[src/rtl/config_chain_loader.sv]
`timescale 1ns/1ps
`default_nettype none
// config_chain_loader: serialises host bitstream words (LSB first) into a tile-column config chain.
// Define CONFIG_CHAIN_LOADER_VERIFY_EN to add CRC-checked recirculation of the chain after loading.
module config_chain_loader #(
  parameter int CHAIN_LENGTH = 24,
  parameter int WORD_WIDTH   = 8
) (
  input  logic                  clock,
  input  logic                  nreset,
  input  logic                  start,
  input  logic                  abort,
  input  logic [WORD_WIDTH-1:0] word_data,
  input  logic                  word_valid,
  output logic                  word_ready,
  output logic                  chain_data,
  output logic                  chain_enable,
  input  logic                  chain_return,
  output logic                  busy,
  output logic                  done,
  output logic                  error
);

  localparam int CNT_W = $clog2(CHAIN_LENGTH + 1);
  localparam int IDX_W = (WORD_WIDTH > 1) ? $clog2(WORD_WIDTH) : 1;
  localparam logic [CNT_W-1:0] LAST_BIT = CNT_W'(CHAIN_LENGTH - 1);
  localparam logic [IDX_W-1:0] LAST_IDX = IDX_W'(WORD_WIDTH - 1);

  localparam logic [1:0] S_IDLE   = 2'd0;
  localparam logic [1:0] S_LOAD   = 2'd1;
  localparam logic [1:0] S_FINISH = 2'd3;
`ifdef CONFIG_CHAIN_LOADER_VERIFY_EN
  localparam logic [1:0] S_VERIFY = 2'd2;
`endif

  logic [1:0]            state_q, state_d;
  logic [CNT_W-1:0]      cnt_q, cnt_d;
  logic [WORD_WIDTH-1:0] buf_q, buf_d;
  logic                  buf_vld_q, buf_vld_d;
  logic [IDX_W-1:0]      idx_q, idx_d;
  logic                  error_q, error_d;

  logic shift, buf_last, last_shift, accept;

  assign shift      = (state_q == S_LOAD) && buf_vld_q;
  assign buf_last   = (idx_q == LAST_IDX);
  assign last_shift = shift && (cnt_q == LAST_BIT);
  // Ready during the final bit of a word keeps the stream gapless; never once the chain is full.
  assign word_ready = (state_q == S_LOAD) && !last_shift && (!buf_vld_q || buf_last);
  assign accept     = word_valid && word_ready;

`ifdef CONFIG_CHAIN_LOADER_VERIFY_EN
  logic [15:0] crc_load_q, crc_load_d, crc_ret_q, crc_ret_d;
  logic        verify;

  function automatic logic [15:0] crc_step(input logic [15:0] crc, input logic bit_in);
    crc_step = {crc[14:0], 1'b0} ^ ((crc[15] ^ bit_in) ? 16'h1021 : 16'h0000);
  endfunction

  assign verify       = (state_q == S_VERIFY);
  assign chain_enable = shift || verify;
  assign chain_data   = shift ? buf_q[idx_q] : (verify & chain_return);
`else
  logic unused_chain_return;
  assign unused_chain_return = chain_return;
  assign chain_enable = shift;
  assign chain_data   = shift & buf_q[idx_q];
`endif

  assign busy  = (state_q != S_IDLE);
  assign done  = (state_q == S_FINISH);
  assign error = error_q;

  always_comb begin
    state_d   = state_q;
    cnt_d     = cnt_q;
    buf_d     = buf_q;
    buf_vld_d = buf_vld_q;
    idx_d     = idx_q;
    error_d   = error_q;
`ifdef CONFIG_CHAIN_LOADER_VERIFY_EN
    crc_load_d = crc_load_q;
    crc_ret_d  = crc_ret_q;
`endif
    case (state_q)
      S_IDLE: begin
        if (start) begin
          state_d   = S_LOAD;
          cnt_d     = '0;
          buf_vld_d = 1'b0;
          idx_d     = '0;
          error_d   = 1'b0;
`ifdef CONFIG_CHAIN_LOADER_VERIFY_EN
          crc_load_d = 16'hFFFF;
          crc_ret_d  = 16'hFFFF;
`endif
        end
      end
      S_LOAD: begin
        if (abort) begin
          state_d   = S_IDLE;
          buf_vld_d = 1'b0;
          error_d   = 1'b1;
        end else begin
          if (shift) begin
            cnt_d = cnt_q + 1'b1;
            idx_d = buf_last ? '0 : idx_q + 1'b1;
            if (buf_last) buf_vld_d = 1'b0;
`ifdef CONFIG_CHAIN_LOADER_VERIFY_EN
            crc_load_d = crc_step(crc_load_q, chain_data);
`endif
          end
          if (accept) begin
            buf_d     = word_data;
            buf_vld_d = 1'b1;
            idx_d     = '0;
          end
          // Chain full: leftover bits of the current word are dropped.
          if (last_shift) begin
            buf_vld_d = 1'b0;
`ifdef CONFIG_CHAIN_LOADER_VERIFY_EN
            state_d = S_VERIFY;
            cnt_d   = '0;
`else
            state_d = S_FINISH;
`endif
          end
        end
      end
`ifdef CONFIG_CHAIN_LOADER_VERIFY_EN
      S_VERIFY: begin
        if (abort) begin
          state_d = S_IDLE;
          error_d = 1'b1;
        end else begin
          cnt_d     = cnt_q + 1'b1;
          crc_ret_d = crc_step(crc_ret_q, chain_return);
          if (cnt_q == LAST_BIT) begin
            state_d = S_FINISH;
            if (crc_ret_d != crc_load_q) error_d = 1'b1;
          end
        end
      end
`endif
      S_FINISH: state_d = S_IDLE;
      default:  state_d = S_IDLE;
    endcase
  end

  always_ff @(posedge clock or negedge nreset) begin
    if (!nreset) begin
      state_q   <= S_IDLE;
      cnt_q     <= '0;
      buf_q     <= '0;
      buf_vld_q <= 1'b0;
      idx_q     <= '0;
      error_q   <= 1'b0;
`ifdef CONFIG_CHAIN_LOADER_VERIFY_EN
      crc_load_q <= 16'hFFFF;
      crc_ret_q  <= 16'hFFFF;
`endif
    end else begin
      state_q   <= state_d;
      cnt_q     <= cnt_d;
      buf_q     <= buf_d;
      buf_vld_q <= buf_vld_d;
      idx_q     <= idx_d;
      error_q   <= error_d;
`ifdef CONFIG_CHAIN_LOADER_VERIFY_EN
      crc_load_q <= crc_load_d;
      crc_ret_q  <= crc_ret_d;
`endif
    end
  end

endmodule
`default_nettype wire

[config.mk]
export PLATFORM = ihp-sg13g2
export DESIGN_NAME = config_chain_loader
export DESIGN_NICKNAME = d
export VERILOG_FILES = /design/src/rtl/config_chain_loader.sv
export SDC_FILE = /design/constraint.sdc
export NUM_CORES = 1
export LEC_CHECK = 0
export BUFFER_PORTS_ARGS = -buffer_cell sg13g2_buf_2
export CAP_MARGIN = 20
export CELL_PAD_IN_SITES_DETAIL_PLACEMENT = 0
export CELL_PAD_IN_SITES_GLOBAL_PLACEMENT = 1
export CORE_MARGIN = 25
export CORE_UTILIZATION = 48
export CTS_CLUSTER_SIZE = 5
export DETAILED_ROUTE_END_ITERATION = 10
export GPL_TIMING_DRIVEN = 0
export PLACE_DENSITY_LB_ADDON = 0.15
export SLEW_MARGIN = 40
export SYNTH_ARGS = -nofsm -noshare
export SYNTH_HDL_FRONTEND = slang
export SYNTH_SLANG_ARGS = --single-unit
[constraint.sdc]
create_clock -name clock -period 3.05 [get_ports clock]
set_clock_uncertainty 0.1 [all_clocks]
set_input_delay 0.305 -clock clock [delete_from_list [all_inputs] [get_ports clock]]
set_output_delay 0.305 -clock clock [all_outputs]
set_load 0.005 [all_outputs]
==> summary by stage, run 1 <==
Placement
The pre-CTS setup slack is 1620 ps. After legalization and detailed placement, the total HPWL measured 2730 µm. Counting tap cells, the placed design contains a total of 127 instances. Port buffering added 18 buffers. After detailed placement, the total cell area comes to 0.00217 mm².

The last weighted congestion value of the routability-driven placer is 0.504.

STA
The fraction of the cycle the final worst path needs is 0.538. The max-slew violation count is 0. The count of final setup violators is 0. The sum of negative setup slack is 0 ps.

After layout, the worst setup slack is 1410 ps. The worst-case hold slack is 195 ps. The clock period minus final worst setup slack is 1640 ps. The total count of hold-check failures in the final report is 0.

The number of max-fanout violations in the final report was 0. Setup repair after global routing left no endpoint under its margin. For this run, the top clock speed supported by timing is 0.609 GHz. At the pin with the least slew margin, the transition time is 300 ps. In this run the tightest slew margin relative to its limit is 0.880.

Clock network
The count of hold buffers inserted by post-cts repair is 0. The number of resized instances in the post-cts repair step is 0. The clock passes through at most 2 buffers. The clock net in this run drives a total of 20 sinks. The library cell used as clock root buffer is buf_2. The number of clock buffers added by TritonCTS is 5. The clock-pin transition on the worst setup and hold timing paths is 60 ps. The number of H-tree levels is 2. The clock network latency to the later pin of the worst-skew pair is 200 ps. The TritonCTS clock tree is built.

The count of buffers added by post-CTS timing repair for setup is 0.

Synth
The post-synthesis sequential element count is 20. Of the synthesized area, sequential elements account for 0.498. The mean post-synth cell area is 18.9 µm². The count of unique library cells instantiated by Yosys is 27. The number of nets in the synthesized netlist is 118.

The post-synthesis cell count is 104. The leading register cell type out of synthesis is dfrbpq_1. By count the netlist is led by dfrbpq_1, o21ai_1, mux2_2, a21oi_1, nand2_1. The top cell type by total area after synthesis is dfrbpq_1.

Yosys attributes the largest share of cell area to dfrbpq_1, mux2_2, o21ai_1, mux4_1, mux2_1. The cell with the most instances after synthesis is dfrbpq_1. The top-area cell type share of the netlist area is 0.498. The total of warnings raised by yosys is 1. The post-synthesis instance area is 0.00197 mm².

Final layout
The ratio of cells with drive above 1 in the final layout is 0.280. The number of diodes is 0. The non-filler instance count after layout is 132. From synthesis to final layout, the design area changed by 12.5%. For this run, the post-layout net count is 148. After filler insertion, the fill cell instance count of the layout stands at 219.

With fillers left out, the area of the finished cells amounts to 0.00221 mm². The end-of-flow core utilization is 0.577.

Flow run
Across the run, the number of max-cap violations was 0.

Critical path
The critical path goes through buf_8 > buf_1 > and4_2 > nand3b_1 > and3_1 > buf_2. The largest single stage delay on the critical path is 250 ps. The kind of end point of the critical path is an output port. The largest fanout of any net on the critical path is 8. The cell class contributing the biggest share of worst-path delay is simple AND/OR/NAND/NOR gates. The critical path contains buffers and inverters numbering 3 combined. For the worst setup path, the data arrival time is 1240 ps. The critical path's slowest cell is and4_2.

The critical path is of the reg2out type. Data on the critical path is required at its endpoint by 2640 ps. STA classifies the critical path startpoint as a flop.

Die
Row generation in the floorplan step produced 16 rows. During I/O placement, the number of pins put on the boundary was 20. The area enclosed by the die boundary is 0.0130 mm². The die is 114 µm wide.

The floorplan step defined a core boundary enclosing 0.00383 mm². For this floorplan the total number of well-tap instances is 0. The starting density of the core is 0.513.

In this run the vertical extent of the chip is 114 µm.

GRT
The global-route total usage across every layer is 0.0406. Entering global routing, the biggest net connects 9 pins. The number of antenna violations at the first check in global routing is 0. The first global-routing pass estimated 5460 µm of wire. The total overflow left after global routing is 0. The number of global-route vias before repair was 874.

Routing
The number of DRC violations after detailed-routing iteration 0 is 78. In the routed design, unresolved DRC markers number 0. In this run the remaining antenna-violating nets after routing total 0. The first-pass detailed-route iteration total is 4. After detailed routing, the average wire length per cell comes to 26.2 µm.

Summing over every cut layer, the via total after detailed routing is 837. For this block, the routed nets add up to 3460 µm of wire. Using the TritonRoute via totals, the vias-per-cell ratio works out to 6.34.

Power
In this run the power density over the cells is 291 mW/mm². The worst-case IR drop observed on VDD is 2.36 mV. The total design power is 0.643 mW.

The leakage power of the design is 110 nW.

Run status
The run finished with clean final reports.

Hold path
The path class of the lowest-slack min-delay path is in2async.
logic make-up after synthesis:
logic type,Yosys count,share of synthesized area
AOI/OAI and AO/OA,19,0.0913
buffers and inverters,9,0.0498
DFF,20,0.498
muxes,14,0.157
and+or+nand+nor,42,0.204
cell usage in the layout, fill, tap and decap left out, types with 5 or more instances in the layout:
| cell | count |
|---|---|
| and2_1 | 5 |
| dfrbpq_1 | 20 |
| buf_1 | 5 |
| a21oi_1 | 7 |
| nand3_1 | 5 |
| o21ai_1 | 10 |
| buf_2 | 24 |
| nor2_1 | 5 |
| nand2_1 | 7 |
| inv_1 | 5 |
| mux2_2 | 8 |
report_power, final:
part	switching, mW	total, mW	internal (mW)
sequential	0.0246	0.446	0.422
clock	0.0537	0.0864	0.0326
combinational	0.0407	0.111	0.0698
worst reg2reg max path: cells and delay by family, from the launching register on:
family                 cells  stage delay (ps)
buffers and inverters      3              340
flip-flops                 1              200
multiplexers               1              180
AND/OR/NAND/NOR            3              530
layer usage:
layer,vias up,global-route usage,routed length [µm]
Metal2,371,0.102,1810
Metal3,21,0.0645,1570
Metal4,0,0,84
Metal5,-,0,0
Metal1,445,-,-
registers in the layout, summed over array words and instances (netlist names):
signal and count:
buf_q 8, cnt_q 5, idx_q 3, state_q 2
buf_vld_q 1, error 1
layout make-up:
class	count	area, µm²	share of cell area
flip-flops and latches	20	980	0.443
multi-input cells	75	889	0.402
repair buffers	23	200	0.0902
plain buffers	4	70.8	0.0320
clock buffers	5	45.4	0.0205
inverters	5	27.2	0.0123
path summary, 6_finish.rpt:
path	start	endpoint	slack [ps]	depth (start not counted)
min	nreset	state_q[1]	200	1
min in group clock	word_valid	buf_vld_q	200	3
max reg2reg	buf_vld_q	buf_q[4]	1610	7
max	buf_vld_q	word_ready	1410	6
max in group asynchronous	nreset	buf_q[0]	2100	3
min reg2reg	error	error	210	2
Note: power is estimated with default switching activity, not from simulation.
==> run 2, diff against run 1 <==
CORE_UTILIZATION = 45   (was 48)
clock period = 1.55 ns   (was 3.05 ns; I/O delays follow)
==> summary by stage, run 2 (synthesis results as in run 1) <==
Run status
The flow ran to the end, and the final reports show no timing, DRC or antenna violations.

Routing
Dividing the detail-routed wire length by the instance count gives 25.6 µm. After detailed routing, the total wire length is 3400 µm. In this run the remaining antenna-violating nets after routing total 0. For this block, the initial DRC count from the detailed router was 36. The total number of vias is 807. The first-pass detailed-route iteration total is 4. The via density per instance is 6.07. The number of remaining DRC errors is 0.

Critical path
The category of the most critical setup path is reg2reg. STA classifies the critical path endpoint as a flop. At the worst endpoint, the arrival time is 1380 ps. In this run the critical register-to-register path is captured at buf_q[1].

Broken down by cell family, the worst path's largest delay share belongs to simple AND/OR/NAND/NOR gates. STA classifies the critical path startpoint as a flop. The critical path contains buffers and inverters numbering 4 combined. The stage delay of the slowest cell on the critical path is 220 ps.

The setup slack of the most critical reg-to-reg path is 150 ps. In this run the critical register-to-register path is launched from buf_vld_q. STA puts the critical path data required time at 1530 ps. The largest fanout of any net on the critical path is 8. The number of cells traversed by the worst register-to-register path is 8. Among the stages of the critical path, the cell type that occurs most often is buf_8. The signal on the critical path passes through buf_8 > buf_2 > and4_2 > nand3b_1 > buf_1 > nand4_1 > buf_8 > mux2_2. On the critical path, the stage with the largest delay is an instance of and4_2.

Placement
The pre-CTS setup slack is 151 ps. Once placement completed, the tool counted placed cells totaling 127. Routability-driven placement finished with a final weighted congestion of 0.479. Detailed placement finished with a half-perimeter wire length of 2710 µm. Summing all placed instances gives a cell area of 0.00217 mm².

During placement, the flow inserted port buffers numbering 18.

Hold path
The cell depth of the worst min-delay path is 2. The capture endpoint of the worst hold path is buf_q[2]. The path class of the lowest-slack min-delay path is in2reg. The hold path startpoint is word_data[2].

Clock network
The count of hold buffers inserted by post-cts repair is 0. The clock-pin transition on the worst setup and hold timing paths is 60 ps. The longest clock path from root to sink contains 2 buffers. The library cell used as clock root buffer is buf_2. The clock reaches the later pin of the worst-skew pair after 190 ps. The clock sink total is 20. TritonCTS created 5 clock buffers.

TritonCTS built the clock tree. The clock tree synthesis step divided the H-tree into 2 levels.

Power
The cell area power density is 568 mW/mm². Across the VDD grid, the largest voltage drop is 2.43 mV. The leakage power of the design is 131 nW.

Final layout
Summing all multi-input logic gate instances after layout gives 889 µm². Of the cells placed in the final design, the portion with a size suffix greater than 1 is 0.286. The number of diodes is 0.

The most common cell after layout, fill and taps aside is buf_2. The relative area change from synthesis to final layout is 12.9%. The combined flip-flop and latch cell area is 980 µm².

The register with the most flip-flops in the layout has 8 of them. The final instance area is 0.00222 mm². The largest registers in the layout are buf_q (8), cnt_q (5), idx_q (3). The net count of the finished layout is 149. The top register by number of flip-flops is buf_q.

The top cell types in the final layout, fill and taps aside, are buf_2, dfrbpq_1, o21ai_1. After the flow finishes, the layout carries non-filler instances totaling 133. The number of fillers in the final layout is 253.

Die
The die covers 0.0135 mm². After floorplanning, the core was sized to cover 0.00419 mm². The width of the chip is 116 µm. The number of tap instances is 0. From bottom edge to top edge, the die measures 116 µm.

20 I/O pins were placed. The starting density of the core is 0.469. In this run the core area contains 17 standard-cell rows.

GRT
The number of antenna violations at the first check in global routing is 0. The first-pass GRT wire length is 5490 µm. Entering global routing, the biggest net connects 9 pins. The global-route congestion overflow total is 0.

The global-route total usage across every layer is 0.0378. The number of global-route vias before repair was 875.

STA
Across all setup checks in the final design, the least slack found is 147 ps. Counting I/O delays and the setup requirement, the final critical path takes 1400 ps. The number of max-fanout violations in the final report is 0. Setup repair after global routing left no endpoint under its margin. In the finished design, the share of the clock period the worst path needs comes to 0.905. The highest attainable clock frequency is 0.713 GHz. For the pin with the worst max-slew slack, the measured transition is 253 ps. In this run the tightest slew margin relative to its limit is 0.899.

The total count of hold-check failures in the final report is 0. The count of final setup violators is 0. Adding up every negative setup slack in the final design gives 0 ps.

The max-slew violation count came to 0.

Flow run
The number of max-capacitance violations reported is 0.
==> run 2: changes by cell type in the layout (fill, tap and decap cells not counted) <==
cell,change
buf_2,+1
==> run 2: area by class of cell <==
class                           count  share of cell area
Sequential cell                    20               0.441
Inverter                            5              0.0123
Clock buffer                        5              0.0204
Buffer                              4              0.0319
Timing Repair Buffer               24              0.0940
Multi-Input combinational cell     75               0.400
==> run 2: stage by stage <==
| stage | total power, mW | hold slack, ps | util |
|---|---|---|---|
| 2_1_floorplan | 1.03 | 152 | - |
| 3_3_place_gp | 1.09 | 191 | 0.508 |
| 3_5_place_dp | 1.11 | 200 | 0.516 |
| 4_1_cts | 1.27 | 54.9 | 0.527 |
| 5_1_grt | 1.32 | 36.0 | 0.529 |
| 6_report | 1.26 | 61.6 | 0.529 |
==> run 2: what timing repair did <==
| action | 4_1_cts | 5_1_grt |
|---|---|---|
| endpoints found under the setup margin | 0 | 1 |
| setup buffers | 0 | 1 |
| gates resized for setup | 0 | 1 |
==> run 2: how the worst max path moves through the flow <==
stage              start          to  slack [ps]  depth (start not counted)
2_1_floorplan  buf_vld_q    buf_q[6]         390                          6
3_3_place_gp   buf_vld_q    buf_q[1]         310                          6
3_5_place_dp   buf_vld_q    buf_q[5]         150                          7
4_1_cts        buf_vld_q  word_ready          70                          6
5_1_grt        buf_vld_q  word_ready          50                          6
6_report       buf_vld_q    buf_q[1]         150                          8
==> run 2: per-layer routing <==
layer	global-route usage	vias up	wire, µm
Metal1	-	445	-
Metal2	0.0911	346	1720
Metal3	0.0632	16	1630
Metal4	0	0	50
Metal5	0	-	0
==> run 2: power by group <==
group | total [mW] | internal, mW | switching (mW)
sequential | 0.878 | 0.830 | 0.0476
clock | 0.166 | 0.0640 | 0.102
combinational | 0.217 | 0.138 | 0.0786
==> run 3, diff against run 2 <==
CORE_UTILIZATION = 31   (was 45)
MAX_ROUTING_LAYER = Metal4   (was unset)
==> summary by stage, run 3 (synthesis results as in run 1) <==
Placement
Detailed placement finished with a half-perimeter wire length of 2810 µm. The placement-stage cell area is 0.00217 mm². Port buffering added 18 buffers. The pre-CTS setup slack is 110 ps. The last weighted congestion value of the routability-driven placer is 0.590. Once placement completed, the tool counted placed cells totaling 127.

GRT
The global-route congestion overflow total is 0. The number of antenna violations at the first check in global routing is 0. For this run, the total global-route usage over all layers was measured as 0.0421.

The first global-routing pass estimated 5620 µm of wire. Entering global routing, the biggest net connects 9 pins. The number of global-route vias before repair is 859.

Final layout
In the final layout, the share of cells above drive strength 1 is 0.288. For this run, the share of the core covered by cells in the final layout is 0.374. The count of cells in the finished layout, fillers not included, comes to 132. The final instance area is 0.00224 mm². In the final layout, the registers with the most flip-flops are buf_q (8), cnt_q (5), idx_q (3).

0 antenna diodes ended up in the layout. The top register by number of flip-flops is buf_q. The relative area change from synthesis to final layout is 13.9%. The final net count is 148.

The library cells used most frequently in the layout, excluding fill and tap cells, are buf_2, dfrbpq_1, o21ai_1. The register with the most flip-flops in the layout has 8 of them.

STA
The fraction of the cycle the final worst path needs is 0.916. The count of final setup violators is 0. The clock period minus final worst setup slack is 1420 ps. The max-slew violation count is 0. The worst-case hold slack is 62.3 ps. Setup repair after global routing left no endpoint under its margin. Timing would allow up to 0.705 GHz. The number of max-fanout violations in the final report came to 0. The worst path meets setup with 131 ps of slack.

The total count of hold-check failures in the final report came to 0. At the pin with the least slew margin, the transition time is 273 ps. In the final timing run, aggregate negative setup slack is 0 ps.

Headroom to the max-slew limit came out at 0.891.

Power
The worst IR drop on VDD is 2.31 mV. Summed over all nets, the switching power comes to 0.238 mW. Of the total power, the clock network draws 0.175. The share of total power dissipated in sequential elements is 0.661. Of the total power, the share spent switching nets is 0.179. The analysis attributes to cell leakage a power of 243 nW. The share of power burned in combinational logic is 0.164. The total design power is 1.33 mW.

In this run the power density over the cells is 593 mW/mm². The internal power is 1.09 mW.

Critical path
The worst setup path is launched from a flop. The critical path buffer and inverter count is 3. The cell family contributing the most delay on the critical path is simple AND/OR/NAND/NOR gates.

The signal on the critical path passes through buf_8 > buf_2 > and4_2 > nand3b_1 > and3_1 > buf_2. The stage delay of the slowest cell on the critical path is 220 ps. By instance count, the cell type seen most on the critical path is buf_2. The critical path's slowest cell is and4_2. For the worst setup path, the data required time is 1290 ps. Data arrives at the worst endpoint at 1160 ps.

The category of the most critical setup path is reg2out. The startpoint of the lowest-slack register-to-register path is buf_vld_q. The worst setup path is captured at an output port. The worst setup path startpoint is buf_vld_q. In this run the worst path has a maximum fanout of 8.

Hold path
In this run the worst hold path is classified as in2reg. The startpoint identified for the worst hold timing path is word_valid.

Die
20 I/O pins were placed. The core region area is 0.00599 mm². The height of the die is 130 µm. The initial utilization of the core area, before any placement, comes to 0.328. The initialized floorplan defines 20 standard-cell rows. The design received a total of 0 well taps at floorplan. The width of the chip is 130 µm. The die covers 0.0168 mm².

Clock network
TritonCTS built the clock tree. For this design, the CTS-stage hold fixing added 0 buffers. The H-tree generated during clock tree synthesis spans 2 levels. The clock network latency to the later pin of the worst-skew pair is 190 ps. The library cell used as clock root buffer is buf_4.

Clock tree synthesis inserted a total of 5 buffers. The clock sink total is 20. After clock tree synthesis, the clock-pin slew on the worst setup and hold paths is 40 ps.

The deepest clock path buffer count is 2.

Routing
For this block, the via count after detailed routing is 807. Once detail routing completed, the nets flagged for antenna violations numbered 0. The first-pass detailed-route iteration total is 4. The number of remaining DRC errors is 0.

After detailed routing, the number of vias per cell comes to 6.11. The routed design has 3540 µm of wire. The detailed router finished its first iteration with 38 violations. Dividing the detail-routed wire length by the instance count gives 26.8 µm.

Flow run
Across the run, the number of max-cap violations was 0.

Run status
The flow ran to the end, and the final reports show no timing, DRC or antenna violations.
-- run 3: cell count changes in the layout (fill, tap and decap cells not counted) --
| cell | before | now |
|---|---|---|
| buf_1 | 5 | 4 |
| buf_2 | 25 | 20 |
| buf_4 | 1 | 6 |
-- run 3: worst min-delay path: stages --
cell and delay [ps]:
buf_2 80, nand3_1 40, o21ai_1 40
-- run 3: layout make-up --
cell class | count | area (µm²)
inverters | 5 | 27.2
clock buffers | 5 | 72.6
flip-flops and latches | 20 | 980
fillers | 387 | 3750
multi-input cells | 75 | 889
plain buffers | 4 | 70.8
repair buffers | 23 | 201
-- run 3: final timing paths --
check | end | slack, ps | depth (start not counted)
setup / recovery | word_ready | 130 | 6
hold / removal | buf_vld_q | 60 | 3
setup reg to reg | buf_q[4] | 170 | 7
hold reg to reg | error | 210 | 2
max in group asynchronous | error | 1010 | 2
min in group asynchronous | idx_q[0] | 210 | 2
-- run 3: what timing repair did --
item / in CTS / in global routing
setup endpoints to repair: 0 / 2
gates resized for setup: 0 / 1
setup buffers: 0 / 0
-- run 3: layer usage --
metal	global-route usage	wire (µm)
Metal4	0	14
Metal5	-	0
Metal3	0.0514	1640
Metal2	0.0723	1880
-- run 3: power groups by stage --
stage | Clock [mW] | Sequential (mW) | Combinational [mW]
2_1_floorplan | 0 | 0.874 | 0.160
3_3_place_gp | 0 | 0.886 | 0.212
3_5_place_dp | 0 | 0.889 | 0.219
4_1_cts | 0.240 | 0.880 | 0.221
5_1_grt | 0.258 | 0.889 | 0.242
6_report | 0.233 | 0.878 | 0.218
